$ cat src/rtl/cisr_result_reorder_pkg.sv
// Shared sizing defaults for the CISR result reorder buffer.
// These values must match the ones used by the upstream accumulator.
package cisr_result_reorder_pkg;

    localparam int unsigned DEF_CHANNEL_NUM      = 8;
    localparam int unsigned DEF_ROW_ID_SIZE      = 8;
    localparam int unsigned DEF_ACCUMULATOR_SIZE = 32;
    localparam int unsigned DEF_DEPTH            = 16;
    localparam int unsigned DEF_DEPTH_LOG        = 4;

endpackage

$ cat src/rtl/cisr_reorder_ram.sv
// Slot-addressed result storage for the reorder window.
// It has one synchronous write port and one asynchronous read port.
module cisr_reorder_ram #(
    parameter int unsigned depth     = 16,
    parameter int unsigned depth_log = 4,
    parameter int unsigned width     = 32
) (
    input  logic                 clk,
    input  logic                 we,
    input  logic [depth_log-1:0] waddr,
    input  logic [width-1:0]     wdata,
    input  logic [depth_log-1:0] raddr,
    output logic [width-1:0]     rdata_c
);

    logic [width-1:0] mem [depth];

    // Storage needs no reset: slot valid bits in the parent gate every read.
    always_ff @(posedge clk) begin
        if (we) begin
            mem[waddr] <= wdata;
        end
    end

    assign rdata_c = mem[raddr];

endmodule

$ cat src/rtl/cisr_result_reorder.sv
// Reorders out-of-order (row_id, sum) results from the CISR accumulator.
// Results are emitted strictly in row order on a valid/ready stream.
module cisr_result_reorder
    import cisr_result_reorder_pkg::*;
#(
    parameter int unsigned row_id_size      = DEF_ROW_ID_SIZE,
    parameter int unsigned accumulator_size = DEF_ACCUMULATOR_SIZE,
    parameter int unsigned depth            = DEF_DEPTH,
    parameter int unsigned depth_log        = DEF_DEPTH_LOG
) (
    input  logic                        clk,
    input  logic                        rst_n,
    input  logic                        start,
    input  logic [row_id_size:0]        num_rows,
    input  logic                        res_valid,
    input  logic [row_id_size-1:0]      res_row_id,
    input  logic [accumulator_size-1:0] res_data,
    output logic                        res_ready,
    output logic                        out_valid,
    output logic [row_id_size-1:0]      out_row_id,
    output logic [accumulator_size-1:0] out_data,
    input  logic                        out_ready,
    output logic                        done,
    output logic                        err_dup
);

    logic [row_id_size-1:0]      head;
    logic [row_id_size-1:0]      win_off;
    logic [row_id_size:0]        rows_left;
    logic [depth-1:0]            slot_valid;
    logic [depth-1:0]            slot_valid_nxt;
    logic                        armed;
    logic [depth_log-1:0]        wr_slot;
    logic [depth_log-1:0]        head_slot;
    logic                        res_fire;
    logic                        wr_en;
    logic                        dup_hit;
    logic                        drain;
    logic [accumulator_size-1:0] rd_data;

    // Window check is modulo 2^row_id_size so ids may wrap inside one matrix.
    assign win_off   = res_row_id - head;
    assign res_ready = rst_n & (win_off < row_id_size'(depth));

    assign wr_slot   = res_row_id[depth_log-1:0];
    assign head_slot = head[depth_log-1:0];
    assign res_fire  = res_valid & res_ready & ~start;
    assign wr_en     = res_fire & ~slot_valid[wr_slot];
    assign dup_hit   = res_fire & slot_valid[wr_slot];
    assign drain     = ~start & slot_valid[head_slot] & (rows_left != '0)
                     & (~out_valid | out_ready);

    // The window rule guarantees the drained slot and the written slot differ.
    always_comb begin
        slot_valid_nxt = slot_valid;
        if (drain) begin
            slot_valid_nxt[head_slot] = 1'b0;
        end
        if (wr_en) begin
            slot_valid_nxt[wr_slot] = 1'b1;
        end
    end

    cisr_reorder_ram #(
        .depth     (depth),
        .depth_log (depth_log),
        .width     (accumulator_size)
    ) u_ram (
        .clk     (clk),
        .we      (wr_en),
        .waddr   (wr_slot),
        .wdata   (res_data),
        .raddr   (head_slot),
        .rdata_c (rd_data)
    );

    always_ff @(posedge clk or negedge rst_n) begin
        if (!rst_n) begin
            head       <= '0;
            rows_left  <= '0;
            slot_valid <= '0;
            armed      <= 1'b0;
            out_valid  <= 1'b0;
            out_row_id <= '0;
            out_data   <= '0;
            done       <= 1'b0;
            err_dup    <= 1'b0;
        end else if (start) begin
            head       <= '0;
            rows_left  <= num_rows;
            slot_valid <= '0;
            armed      <= 1'b1;
            out_valid  <= 1'b0;
            done       <= 1'b0;
            err_dup    <= 1'b0;
        end else begin
            slot_valid <= slot_valid_nxt;
            if (dup_hit) begin
                err_dup <= 1'b1;
            end
            if (drain) begin
                out_valid  <= 1'b1;
                out_row_id <= head;
                out_data   <= rd_data;
                head       <= head + row_id_size'(1);
                rows_left  <= rows_left - (row_id_size + 1)'(1);
            end else if (out_valid && out_ready) begin
                out_valid <= 1'b0;
            end
            done <= armed & (rows_left == '0) & ~out_valid;
        end
    end

endmodule
$ cat config.mk
export PLATFORM = ihp-sg13g2
export DESIGN_NAME = cisr_result_reorder
export DESIGN_NICKNAME = d
export VERILOG_FILES = /design/src/rtl/cisr_result_reorder_pkg.sv /design/src/rtl/cisr_reorder_ram.sv /design/src/rtl/cisr_result_reorder.sv
export SDC_FILE = /design/constraint.sdc
export NUM_CORES = 1
export LEC_CHECK = 0
export BUFFER_PORTS_ARGS = -buffer_cell sg13g2_buf_2
export CAP_MARGIN = 20
export CORE_MARGIN = 24
export CORE_UTILIZATION = 55
export DETAILED_ROUTE_END_ITERATION = 16
export GPL_TIMING_DRIVEN = 0
export PLACE_DENSITY = 0.75
export SYNTH_ARGS = -nofsm -noshare
export SYNTH_HDL_FRONTEND = slang
export SYNTH_SLANG_ARGS = --single-unit
$ cat constraint.sdc
create_clock -name clk -period 5.29 [get_ports clk]
set_clock_uncertainty 0.2 [all_clocks]
set_input_delay 1.058 -clock clk [delete_from_list [all_inputs] [get_ports clk]]
set_output_delay 1.058 -clock clk [all_outputs]
set_load 0.02 [all_outputs]
## Yosys cells after proc, flatten, opt, wreduce, memory -nomap -nowiden

Memory sizes are Yosys's and may differ from the RTL's. A register that Yosys moved wholly into a read port is not among the register bits.
Index checks and enable logic that the tools add are counted.

| storage, ports and cells | value |
|---|---|
| register bits | 45 |
| memory bits (read-only) | 0 |
| input bits | 54 |
| memories | 1 |
| memory bits (writable) | 512 |
| latch bits | 0 |
| logic and storage cells | 67 |

| operators by class | value |
|---|---|
| reduce and logical (&&, ||, !) cells | 10 |
| bitwise operators | 17 |
| div/mod/pow operators | 0 |
| shift-type cells | 0 |
| equality and inequality tests | 0 |
| muxes and demuxes | 23 |
| magnitude comparators | 5 |
| $add $sub $neg | 3 |
| multiply operators | 0 |

Memory list:

| name | words | bits a word | rd ports | clocked after memory_dff | write ports | line | text |
|---|---|---|---|---|---|---|---|
| u_ram.mem | 16 | 32 | 1 | 1 | 1 | cisr_reorder_ram.sv:16 | `logic [width-1:0] mem [depth];` |

Operators with widths:

| cell | count |
|---|---|
| 2-to-1 mux 16 bit | 3 |
| 2-to-1 mux 9 bit | 2 |
| AND 16 bit | 1 |
| 2-to-1 mux 8 bit | 2 |
| inverter 16 bit | 1 |
| bitwise OR 16 bit | 1 |
| 2-to-1 mux 1 bit | 12 |
| AND 1 bit | 10 |
| < comparator 4 x 5 -> 1 bit, second input constant | 2 |
| zero test 9 bit | 1 |
| nonzero test 9 bit | 1 |
| subtractor 9 x 1 -> 9 bit, second input constant | 1 |
| adder 8 x 1 -> 8 bit, second input constant | 1 |
| binary-select mux 1 bit (select 4 bit) | 2 |
| demux 1 bit (select 4 bit) | 2 |
| >= comparator 4 x 1 -> 1 bit, second input constant | 2 |
| < comparator 8 x 5 -> 1 bit, second input constant | 1 |
| subtractor 8 bit | 1 |
| nonzero test 2 bit | 2 |
| logical AND 1 bit | 3 |
| inverter 1 bit | 3 |
| nonzero test 3 bit | 1 |
| AND reduction 2 bit | 1 |
| zero test 1 bit | 1 |
| bitwise OR 1 bit | 1 |

## Longest topological paths before layout

Gate-level depths: netlist (run 1).

| depth | value |
|---|---|
| word-level depth | 10 |
| depth in mapped cells | 13 |
| gate-level depth less buffers | 7 |

## Cells and area by module

A second synthesis (run 1) with hierarchy kept.

| second synthesis, totals | value |
|---|---|
| cell total of the unflattened synthesis | 1800 |
| area, all modules | 50817.1 um^2 |

By module, submodules not included:

| module | cells each | instances | area an instance (um^2) | sequential area each (um^2) |
|---|---|---|---|---|
| cisr_reorder_ram | 1457 | 1 | 43851.6 | 25082.3 |
| cisr_result_reorder | 343 | 1 | 6965.4 | 3772.1 |

## Least setup slack after synthesis (run 1)

Ideal clock, no wire load.

| timing path | value |
|---|---|
| path kind | input port to output port |
| from | input res_row_id[2] |
| to | output res_ready |
| arrival time | 2.075 ns |
| setup slack | 1.957 ns |
| buffers on the path | 3 |
| required time | 4.032 ns |
| cell stages on the path | 9 |
| cell sequence | buf_4 -> nand2b_2 -> nor2b_1 -> nor4_1 -> mux2_1 -> a221oi_1 -> buf_8 -> buf_8 -> nor2_1 |

| between the ends | value |
|---|---|
| word-level cells in the longest chain between the ends | 3 |

Ends and longest elaborated chain:

| item | line | text |
|---|---|---|
| start, declared | cisr_result_reorder.sv:16 | `input logic [row_id_size-1:0] res_row_id,` |
| subtractor 8 bit | cisr_result_reorder.sv:42 | `assign win_off = res_row_id - head;` |
| < comparator 8 x 5 -> 1 bit | cisr_result_reorder.sv:43 | `assign res_ready = rst_n & (win_off < row_id_size'(depth));` |
| AND 1 bit | cisr_result_reorder.sv:43 |  |
| end, declared | cisr_result_reorder.sv:18 | `output logic res_ready,` |

Every way passes these cells.

## Worst setup path in the final report (run 1)

| timing path | value |
|---|---|
| from | input rst_n |
| to | output res_ready |

| between the ends | value |
|---|---|
| word-level cells in the longest chain between the ends | 1 |

Ends and longest elaborated chain:

| item | line | text |
|---|---|---|
| start, declared | cisr_result_reorder.sv:12 | `input logic rst_n,` |
| AND 1 bit | cisr_result_reorder.sv:43 |  |

Every way passes these cells.

==> results of run 1 <==
flip-flops by register name (all words and copies together), names as in the netlist:
register,flops
rows_left,9
out_valid,1
out_row_id,8
head,8
armed,1
out_data,32
done,1
u_ram.mem,512
slot_valid,16
err_dup,1
placed cells by master, fill, tap and decap left out:
master and n:
dfrbpq_1 589, mux2_1 552, tiehi 512, buf_1 267, mux4_1 169, buf_16 103
buf_2 77, buf_8 53, nand2_1 46, o21ai_1 28, nor2_1 22, a21oi_1 20
buf_4 19, nor2b_1 16, nand2b_1 15, nor4_2 12, or2_1 12, nor3_1 12
xnor2_1 9, inv_1 9, or4_1 7, and2_1 7, nor4_1 5, nand3_1 5
a21o_1 5, and3_1 3, nand3b_1 2, inv_4 2, a221oi_1 2, xor2_1 2
nand4_1 2, or3_1 1, nand2b_2 1, nor2b_2 1, and3_2 1
routing by layer:
| layer | GRT usage [%] | wire [µm] | share of wire [%] | vias up |
|---|---|---|---|---|
| Metal2 | 25.25 | 51680 | 51 | 7699 |
| Metal5 | 0 | 27 | 0.027 | - |
| Metal3 | 17.81 | 46400 | 46 | 291 |
| Metal1 | - | - | - | 8270 |
| Metal4 | 0.2441 | 2334 | 2.3 | 2 |
metrics by stage:
| step | instance area (µm²) | total power, W |
|---|---|---|
| finish | 60270 | 0.01034 |
| global placement | 54760 | 0.006340 |
| floorplan | 54190 | 0.006299 |
| CTS | 60270 | 0.01035 |
| detailed placement | 55850 | 0.006359 |
| global route | 60270 | 0.01053 |
where the power goes:
group          switching (W)  internal, W  total [W]
combinational       0.000128    0.0000691   0.000197
sequential         0.0000186      0.00610    0.00612
clock                0.00134      0.00267    0.00402
total                0.00149      0.00885     0.0103
worst paths after layout:
path                                start                 to  cells after the start
worst max-delay path                rst_n          res_ready                     11
worst min-delay path            out_valid               done                      1
worst max register to register    head[2]  u_ram.mem[15][13]                     17
worst min register to register  out_valid               done                      1
max in group asynchronous           rst_n       rows_left[5]                      6
min in group asynchronous           rst_n       out_data[29]                      3
layout make-up:
type	count	share of cell area (%)
repair buffers	213	2.751
tie cells	512	6.165
flip-flops and latches	589	47.87
clock buffers	98	7.339
plain buffers	208	4.567
inverters	11	0.1174
multi-input cells	957	31.19
cell families (layout without fill, tap and decap cells):
kind of cell	after synthesis	after routing	share of synthesized area (%)
AOI/OAI and AO/OA	55	55	1.046
xor gates and xnor gates	11	11	0.3163
buffers and inverters	219	530	5.592
DFF	589	589	57.16
muxes	721	721	32.59
other	1	512	0.01438
and+or+nand+nor	170	170	3.281
worst reg2reg max path: cells and delay by family, from the launching register on:
| family | cells | stage delay [ns] |
|---|---|---|
| AND/OR/NAND/NOR | 2 | 0.35 |
| AO/OA/AOI/OAI | 2 | 0.42 |
| multiplexers | 2 | 0.46 |
| buffers and inverters | 11 | 1.63 |
| flip-flops | 1 | 0.20 |
==> flow_summary.yaml, run 1 <==
floorplanning:
  rows: 79
  die_w_um: 351.0
  core_um2: 90450
  io_pins: 98
  initial_core_util_pct: 55.82
  tap_cells: 0
  dieArea_um2: 123200
  die_h_um: 351.0
yosys:
  synth_top_cell_area_share_pct: 57.16
  avgSynthCellArea_um2: 28.59
  seq_area_frac_synth_pct: 57.16
  synthesis.area_um2: 50480
  yosysMostFrequentCell: "dfrbpq_1"
  netlist_instances: 1766
  ys_warn_count: 1
  yosys-top-cells-count: "589 x dfrbpq_1, 552 x mux2_1, 169 x mux4_1"
  synth_top_cell_by_area: "dfrbpq_1"
  ys_seq_elements: 589
  synth_area_leaders: "dfrbpq_1 57%, mux2_1 20%, mux4_1 13%"
  ys.flop_type: "dfrbpq_1"
  synth_cell_types: 35
worst_setup_path:
  critical_path.slowest_cell: "buf_1"
  cp_cell_sequence: "buf_2 -> buf_1 -> buf_1 -> buf_1 -> buf_1 -> o21ai_1 -> buf_1 -> buf_1 -> buf_1 -> nor2_1 -> buf_2"
  worst-r2r-setup-slack_ns: 1.94
  start_kind: "input pin"
  required_ns: 4.03
  worstPathMaxFanout: 8
  path_class: "in -> out"
  crit_top_cell: "buf_1"
  path_delay_family: "buffers and inverters"
  cp_num_buf_inv: 9
  worstPathArrival_ns: 3.00
  end_kind: "primary output"
  slowest_delay_ns: 0.36
sta:
  hold_viol: 0
  maxSlewHeadroom_pct: 74.22
  hold_ws_ns: 0.08235
  drv_slew: 0
  period_minus_slack_ns: 4.261
  rsz0062_at_grt: "false"
  fin_ws_ns: 1.029
  drv_fanout: 1
  setup_violations: 0
  fin_crit_sh_pct: 80.54
  fin_setup_tns_ns: 0
  worst-slew-pin-transition_ns: 0.6463
  max_clock_freq_ghz: 0.2347
global_route:
  grt_max_degree: 17
  grt_pass1_wl_um: 146500
  overflow: 0
  grt_pass1_vias: 17534
  grt_usage_pct: 10.65
  antenna_found_initial: 0
clock_tree:
  root_buffer: "buf_16"
  htree_levels: 4
  postCtsSetupRepairBufs: 0
  clk_pin_slew_ns: 0.02
  clock_latency_ns: 0.35
  clockBufferDepth: 3
  tritoncts: "done"
  postCtsHoldBufs: 0
  cts_resized: 0
  numCtsBuffers: 91
  numClockSinks: 589
final_layout:
  regArea_um2: 28850
  nNetsFinal: 2637
  stdcell_count: 2588
  areaGrowthSynthToFinish_pct: 19.39
  fillers: 3807
  n_antenna_cell: 0
  fin_util_pct: 66.64
  multi_input_area_um2: 18800
  drive_gt1_share_pct: 10.39
outcome:
  violations: "fanout limit"
  status: "finished with violations"
place:
  io_buffers: 62
  dpl.cell_count: 2490
  gp_congestion: 0.4762
  dp_slack_ns: 0.9719
  dp_hpwl_um: 76680
power_and_ir_drop:
  p_leak_nw: 2343
  p_per_area_nw_per_um2: 171.6
  ir_drop_uv: 21780
routing:
  firstDrtPassIters: 4
  drc: 0
  wl_um: 100400
  antenna_left: 0
  routed_via_density: 6.284
  dr_total_vias: 16262
  wire_per_inst_um: 38.81
  first_iter_violations: 651
hold_path:
  hold_class: "reg -> reg"
flow_run:
  maxCapViolations: 0
Note: power is estimated with default switching activity, not from simulation.
==> run 2, diff against run 1 <==
- PLACE_DENSITY: 0.75 -> 0.78
- clock period: 5.29 -> 3.54 ns (I/O delays scaled with it)
==> run 2 against run 1 <==
The flow still finishes with violations (fanout limit); sequential share of layout area is essentially flat; register-to-register slack lost 1.5 ns; final area is essentially flat; worst setup slack lost 0.80 ns; combinational power grew 49%; die area is the same; non-clock buffer count shrank 2; largest power group unchanged; highest routed layer unchanged.
==> flow_summary.yaml, run 2 (synthesis gave the netlist of run 1 again) <==
final_layout:
  regMostFlops: "u_ram.mem"
  final_cell_mix: "589 x dfrbpq_1, 552 x mux2_1, 512 x tiehi"
  final_area_um2: 60280
  n_antenna_cell: 0
  nNetsFinal: 2635
  final_common_cell: "dfrbpq_1"
  areaGrowthSynthToFinish_pct: 19.40
  fillers: 3802
  drive_gt1_share_pct: 10.48
  multi_input_area_um2: 18810
  regArea_um2: 28850
  largest_reg_flops: 512
  stdcell_count: 2586
  largestRegisters: "u_ram.mem: 512 flops, out_data: 32 flops, slot_valid: 16 flops"
worst_setup_path:
  worstPathArrival_ns: 2.40
  reg2reg_to: "u_ram.mem[15][30]"
  required_ns: 2.63
  crit_path_end: "res_ready"
  worst-r2r-setup-slack_ns: 0.43
  reg2reg_from: "head[2]"
  crit_start: "res_row_id[0]"
  end_kind: "primary output"
  worst_r2r_path_depth: 17
  start_kind: "input pin"
  path_class: "in -> out"
  worstPathMaxFanout: 8
floorplanning:
  tap_cells: 0
  initial_core_util_pct: 55.82
  rows: 79
  io_pins: 98
  dieArea_um2: 123200
  die_h_um: 351.0
  die_w_um: 351.0
  core_um2: 90450
sta:
  drv_fanout: 1
  max_clock_freq_ghz: 0.3020
  fin_crit_sh_pct: 93.52
  maxSlewHeadroom_pct: 77.11
  rsz0062_at_grt: "false"
  drv_slew: 0
  setup_violations: 0
  period_minus_slack_ns: 3.311
  hold_ws_ns: 0.08099
  worst-slew-pin-transition_ns: 0.5739
  hold_viol: 0
power_and_ir_drop:
  p_leak_nw: 2348
  p_per_area_nw_per_um2: 256.1
  p_total_w: 0.01544
  ir_drop_uv: 7533
place:
  dpl.cell_count: 2489
  postPlaceCellArea_um2: 55840
  io_buffers: 62
  dp_hpwl_um: 76180
  gp_congestion: 0.4781
global_route:
  overflow: 0
  grt_pass1_vias: 17729
  grt_max_degree: 17
  grt_pass1_wl_um: 146500
  antenna_found_initial: 0
  grt_usage_pct: 10.66
clock_tree:
  tritoncts: "done"
  numClockSinks: 589
  postCtsHoldBufs: 0
  clock_latency_ns: 0.34
  root_buffer: "buf_16"
  clockBufferDepth: 3
  htree_levels: 4
  numCtsBuffers: 91
  clk_pin_slew_ns: 0.03
flow_run:
  maxCapViolations: 0
routing:
  antenna_left: 0
  firstDrtPassIters: 5
  drc: 0
  first_iter_violations: 767
  routed_via_density: 6.303
  wl_um: 100800
  dr_total_vias: 16300
  wire_per_inst_um: 38.99
outcome:
  violations: "fanout limit"
  status: "finished with violations"
hold_path:
  hold_class: "reg -> reg"
-- run 2: cell count changes in the layout (fill, tap and decap cells not counted) --
cell and delta:
buf_1 -3, buf_4 +1, nor4_1 -1, nor4_2 +1
-- run 2: worst min path at each step --
stage / startpoint / cells past startpoint / end
2_1_floorplan: armed / 2 / done
3_3_place_gp: out_valid / 1 / done
3_5_place_dp: out_row_id[1] / 2 / out_row_id[1]
4_1_cts: out_row_id[1] / 2 / out_row_id[1]
5_1_grt: out_valid / 1 / done
6_report: out_valid / 1 / done
-- run 2: area by class of cell --
| class | count | area share, % |
|---|---|---|
| sequential | 589 | 47.87 |
| multi-input combinational | 957 | 31.21 |
| clock buffer | 98 | 7.339 |
| tie | 512 | 6.165 |
| buffer | 208 | 4.566 |
| timing repair buffer | 211 | 2.739 |
| inverter | 11 | 0.1174 |
-- run 2: stage by stage --
stage | TNS [ns] | worst slack (ns) | utilization (%)
floorplan | 0 | 0.9065 | -
detailed placement | -31.96 | -0.2865 | 61.74
global route | 0 | 0.02684 | 66.65
finish | 0 | 0.2292 | 66.65
global placement | 0 | 0.1448 | 60.54
CTS | 0 | 0.001832 | 66.64
-- run 2: where the power goes --
part / total, W / switching, W / internal, W
combinational: 0.000293 / 0.000190 / 0.000103
sequential: 0.00915 / 0.0000284 / 0.00912
clock: 0.00600 / 0.00200 / 0.00400
total: 0.0154 / 0.00222 / 0.0132
-- run 2: worst max-delay path: stages --
cell and delay [ns]:
buf_2 0.07, buf_8 0.08, buf_1 0.20, nand3b_1 0.14
nor2b_1 0.06, nor4_2 0.15, mux2_1 0.20, a221oi_1 0.21
buf_8 0.15, buf_8 0.08, buf_1 0.13, nor2_1 0.09
buf_2 0.12
-- run 2: per-layer routing --
metal	vias to the layer above	track usage (%)	routed length (µm)
Metal5	-	0	37
Metal4	2	0.3129	2224
Metal3	229	17.63	46550
Metal2	7808	25.46	52020
Metal1	8261	-	-
-- run 2: what timing repair did --
item	CTS	global route
endpoints found under the setup margin	1	25
pin swaps	0	1
resized for setup	1	2
setup buffers	0	0
==> run 3, diff against run 2 <==
- ABC_AREA: unset -> 1
==> run 3 against run 2 <==
The run still ends with fanout limit unresolved; worst setup slack lost 0.050 ns; flip-flop and latch count is the same; die area grew 8.8%; sequential power grew 1%; largest cell class unchanged.
==> flow_summary.yaml, run 3 <==
power_and_ir_drop:
  p_per_area_nw_per_um2: 238.9
  p_leak_nw: 2545
  ir_drop_uv: 8287
yosys:
  avgSynthCellArea_um2: 17.09
  seq_area_frac_synth_pct: 51.84
  ys_seq_elements: 589
  synthesis.area_um2: 55670
  synth_cell_types: 32
  netlist_instances: 3257
  yosysMostFrequentCell: "nand2_2"
  synth_top_cell_area_share_pct: 51.84
  ys_warn_count: 1
  ys.flop_type: "dfrbpq_1"
  synth_area_leaders: "dfrbpq_1 52%, nand2_2 12%, nand3_1 9.0%"
  yosys-top-cells-count: "591 x nand2_2, 589 x dfrbpq_1, 551 x nand3_1"
  synth_top_cell_by_area: "dfrbpq_1"
clock_tree:
  clock_latency_ns: 0.34
  numClockSinks: 589
  numCtsBuffers: 91
  clk_pin_slew_ns: 0.02
  tritoncts: "done"
  htree_levels: 4
  postCtsHoldBufs: 0
  root_buffer: "buf_16"
  postCtsSetupRepairBufs: 0
  clockBufferDepth: 3
global_route:
  grt_pass1_wl_um: 238200
  grt_pass1_vias: 27113
  grt_usage_pct: 16.38
  grt_max_degree: 17
  overflow: 0
  antenna_found_initial: 2
final_layout:
  n_antenna_cell: 0
  final_cell_mix: "591 x nand2_2, 589 x dfrbpq_1, 551 x nand3_1"
  largestRegisters: "u_ram.mem: 512 flops, out_data: 32 flops, slot_valid: 16 flops"
  largest_reg_flops: 512
  final_common_cell: "nand2_2"
  nNetsFinal: 4276
  drive_gt1_share_pct: 22.36
  areaGrowthSynthToFinish_pct: 19.53
  regMostFlops: "u_ram.mem"
  fillers: 4696
sta:
  setup_violations: 0
  hold_viol: 0
  fin_ws_ns: 0.1795
  period_minus_slack_ns: 3.360
  max_clock_freq_ghz: 0.2976
  rsz0062_at_grt: "false"
  maxSlewHeadroom_pct: 77.40
  hold_ws_ns: 0.06774
  fin_crit_sh_pct: 94.93
  drv_slew: 0
  drv_fanout: 1
  worst-slew-pin-transition_ns: 0.5668
floorplanning:
  core_um2: 99690
  io_pins: 98
  dieArea_um2: 134100
  tap_cells: 0
  die_h_um: 366.2
  die_w_um: 366.2
  rows: 83
  initial_core_util_pct: 55.85
worst_setup_path:
  start_kind: "input pin"
  critical_path.slowest_cell: "buf_1"
  cp_cell_sequence: "buf_2 -> buf_1 -> buf_1 -> buf_1 -> nand3_1 -> a21oi_2 -> nand3_1 -> buf_4 -> nor3_2 -> buf_8 -> buf_2 -> buf_8 -> buf_1 -> nand3_1 -> nand2_2"
  slowest_delay_ns: 0.28
  worstPathMaxFanout: 8
  required_ns: 3.56
  worstPathArrival_ns: 3.38
  end_kind: "flip-flop"
  worst_r2r_path_depth: 18
  crit_top_cell: "buf_1"
  path_class: "in -> reg"
routing:
  antenna_left: 0
  routed_via_density: 6.742
  first_iter_violations: 2971
  firstDrtPassIters: 5
  wl_um: 170400
  drc: 0
  wire_per_inst_um: 40.32
  dr_total_vias: 28498
outcome:
  status: "finished with violations"
  violations: "fanout limit"
place:
  dp_slack_ns: -0.5313
  gp_congestion: 0.4836
  dp_hpwl_um: 133900
  io_buffers: 64
hold_path:
  hold_class: "reg -> reg"
  holdPathStages: 1
flow_run:
  maxCapViolations: 0
-- run 3: logic make-up (layout without fill, tap and decap cells) --
| logic type | after synthesis | after routing | synth area share, % |
|---|---|---|---|
| and+or+nand+nor | 1775 | 1775 | 29.18 |
| other | 1 | 512 | 0.01304 |
| buffers and inverters | 389 | 848 | 9.655 |
| xor gates and xnor gates | 7 | 7 | 0.1825 |
| muxes | 2 | 2 | 0.06519 |
| DFF | 589 | 589 | 51.84 |
| AOI/OAI and AO/OA | 494 | 494 | 9.066 |
-- run 3: where the power goes --
group / switching (W) / internal [W]
registers: 0.0000623 / 0.00919
logic: 0.000393 / 0.000140
clock network: 0.00211 / 0.00400
-- run 3: final timing paths --
path	startpoint	to	slack [ns]
worst max register to register	head[3]	out_data[28]	0.66
worst max-delay path	rst_n	u_ram.mem[10][26]	0.18
worst min register to register	out_valid	done	0.07
max in group asynchronous	rst_n	slot_valid[12]	1.56
min in group asynchronous	rst_n	out_data[29]	0.53
worst min-delay path	out_valid	done	0.07
-- run 3: metrics by stage --
stage,power [W],cells,TNS (ns),utilization (%),cell area [µm²]
3_3_place_gp,0.009777,3832,0,60.15,59960
6_report,0.01590,4227,0,66.75,66550
4_1_cts,0.01581,4228,0,66.76,66560
3_5_place_dp,0.009831,4130,-132.70,62.32,62130
2_1_floorplan,0.009610,3768,0,-,59380
5_1_grt,0.01612,4227,0,66.75,66550
-- run 3: layer usage --
metal	GRT usage, %	wire [µm]	vias to the layer above
Metal1	-	-	12924
Metal2	38.10	73710	13288
Metal3	25.12	72080	2175
Metal4	3.825	23510	111
Metal5	0.1353	1135	-
-- run 3: critical path, delay by kind of cell --
| family | cells | cell delay [ns] |
|---|---|---|
| AO/OA/AOI/OAI | 1 | 0.10 |
| buffers and inverters | 9 | 1.85 |
| AND/OR/NAND/NOR | 5 | 0.71 |
-- run 3: cell type report --
class	count	area, µm²	area share [%]
inverter	41	239.5	0.3599
buffer	348	5135	7.716
sequential	589	28850	43.36
timing repair buffer	361	2743	4.122
tie	512	3716	5.584
multi-input combinational	2278	21440	32.21
clock buffer	98	4424	6.647
-- run 3: what timing repair did --
action / in CTS / in global routing
pin swaps: 0 / 0
gates resized for setup: 4 / 0
endpoints found under the setup margin: 153 / 53
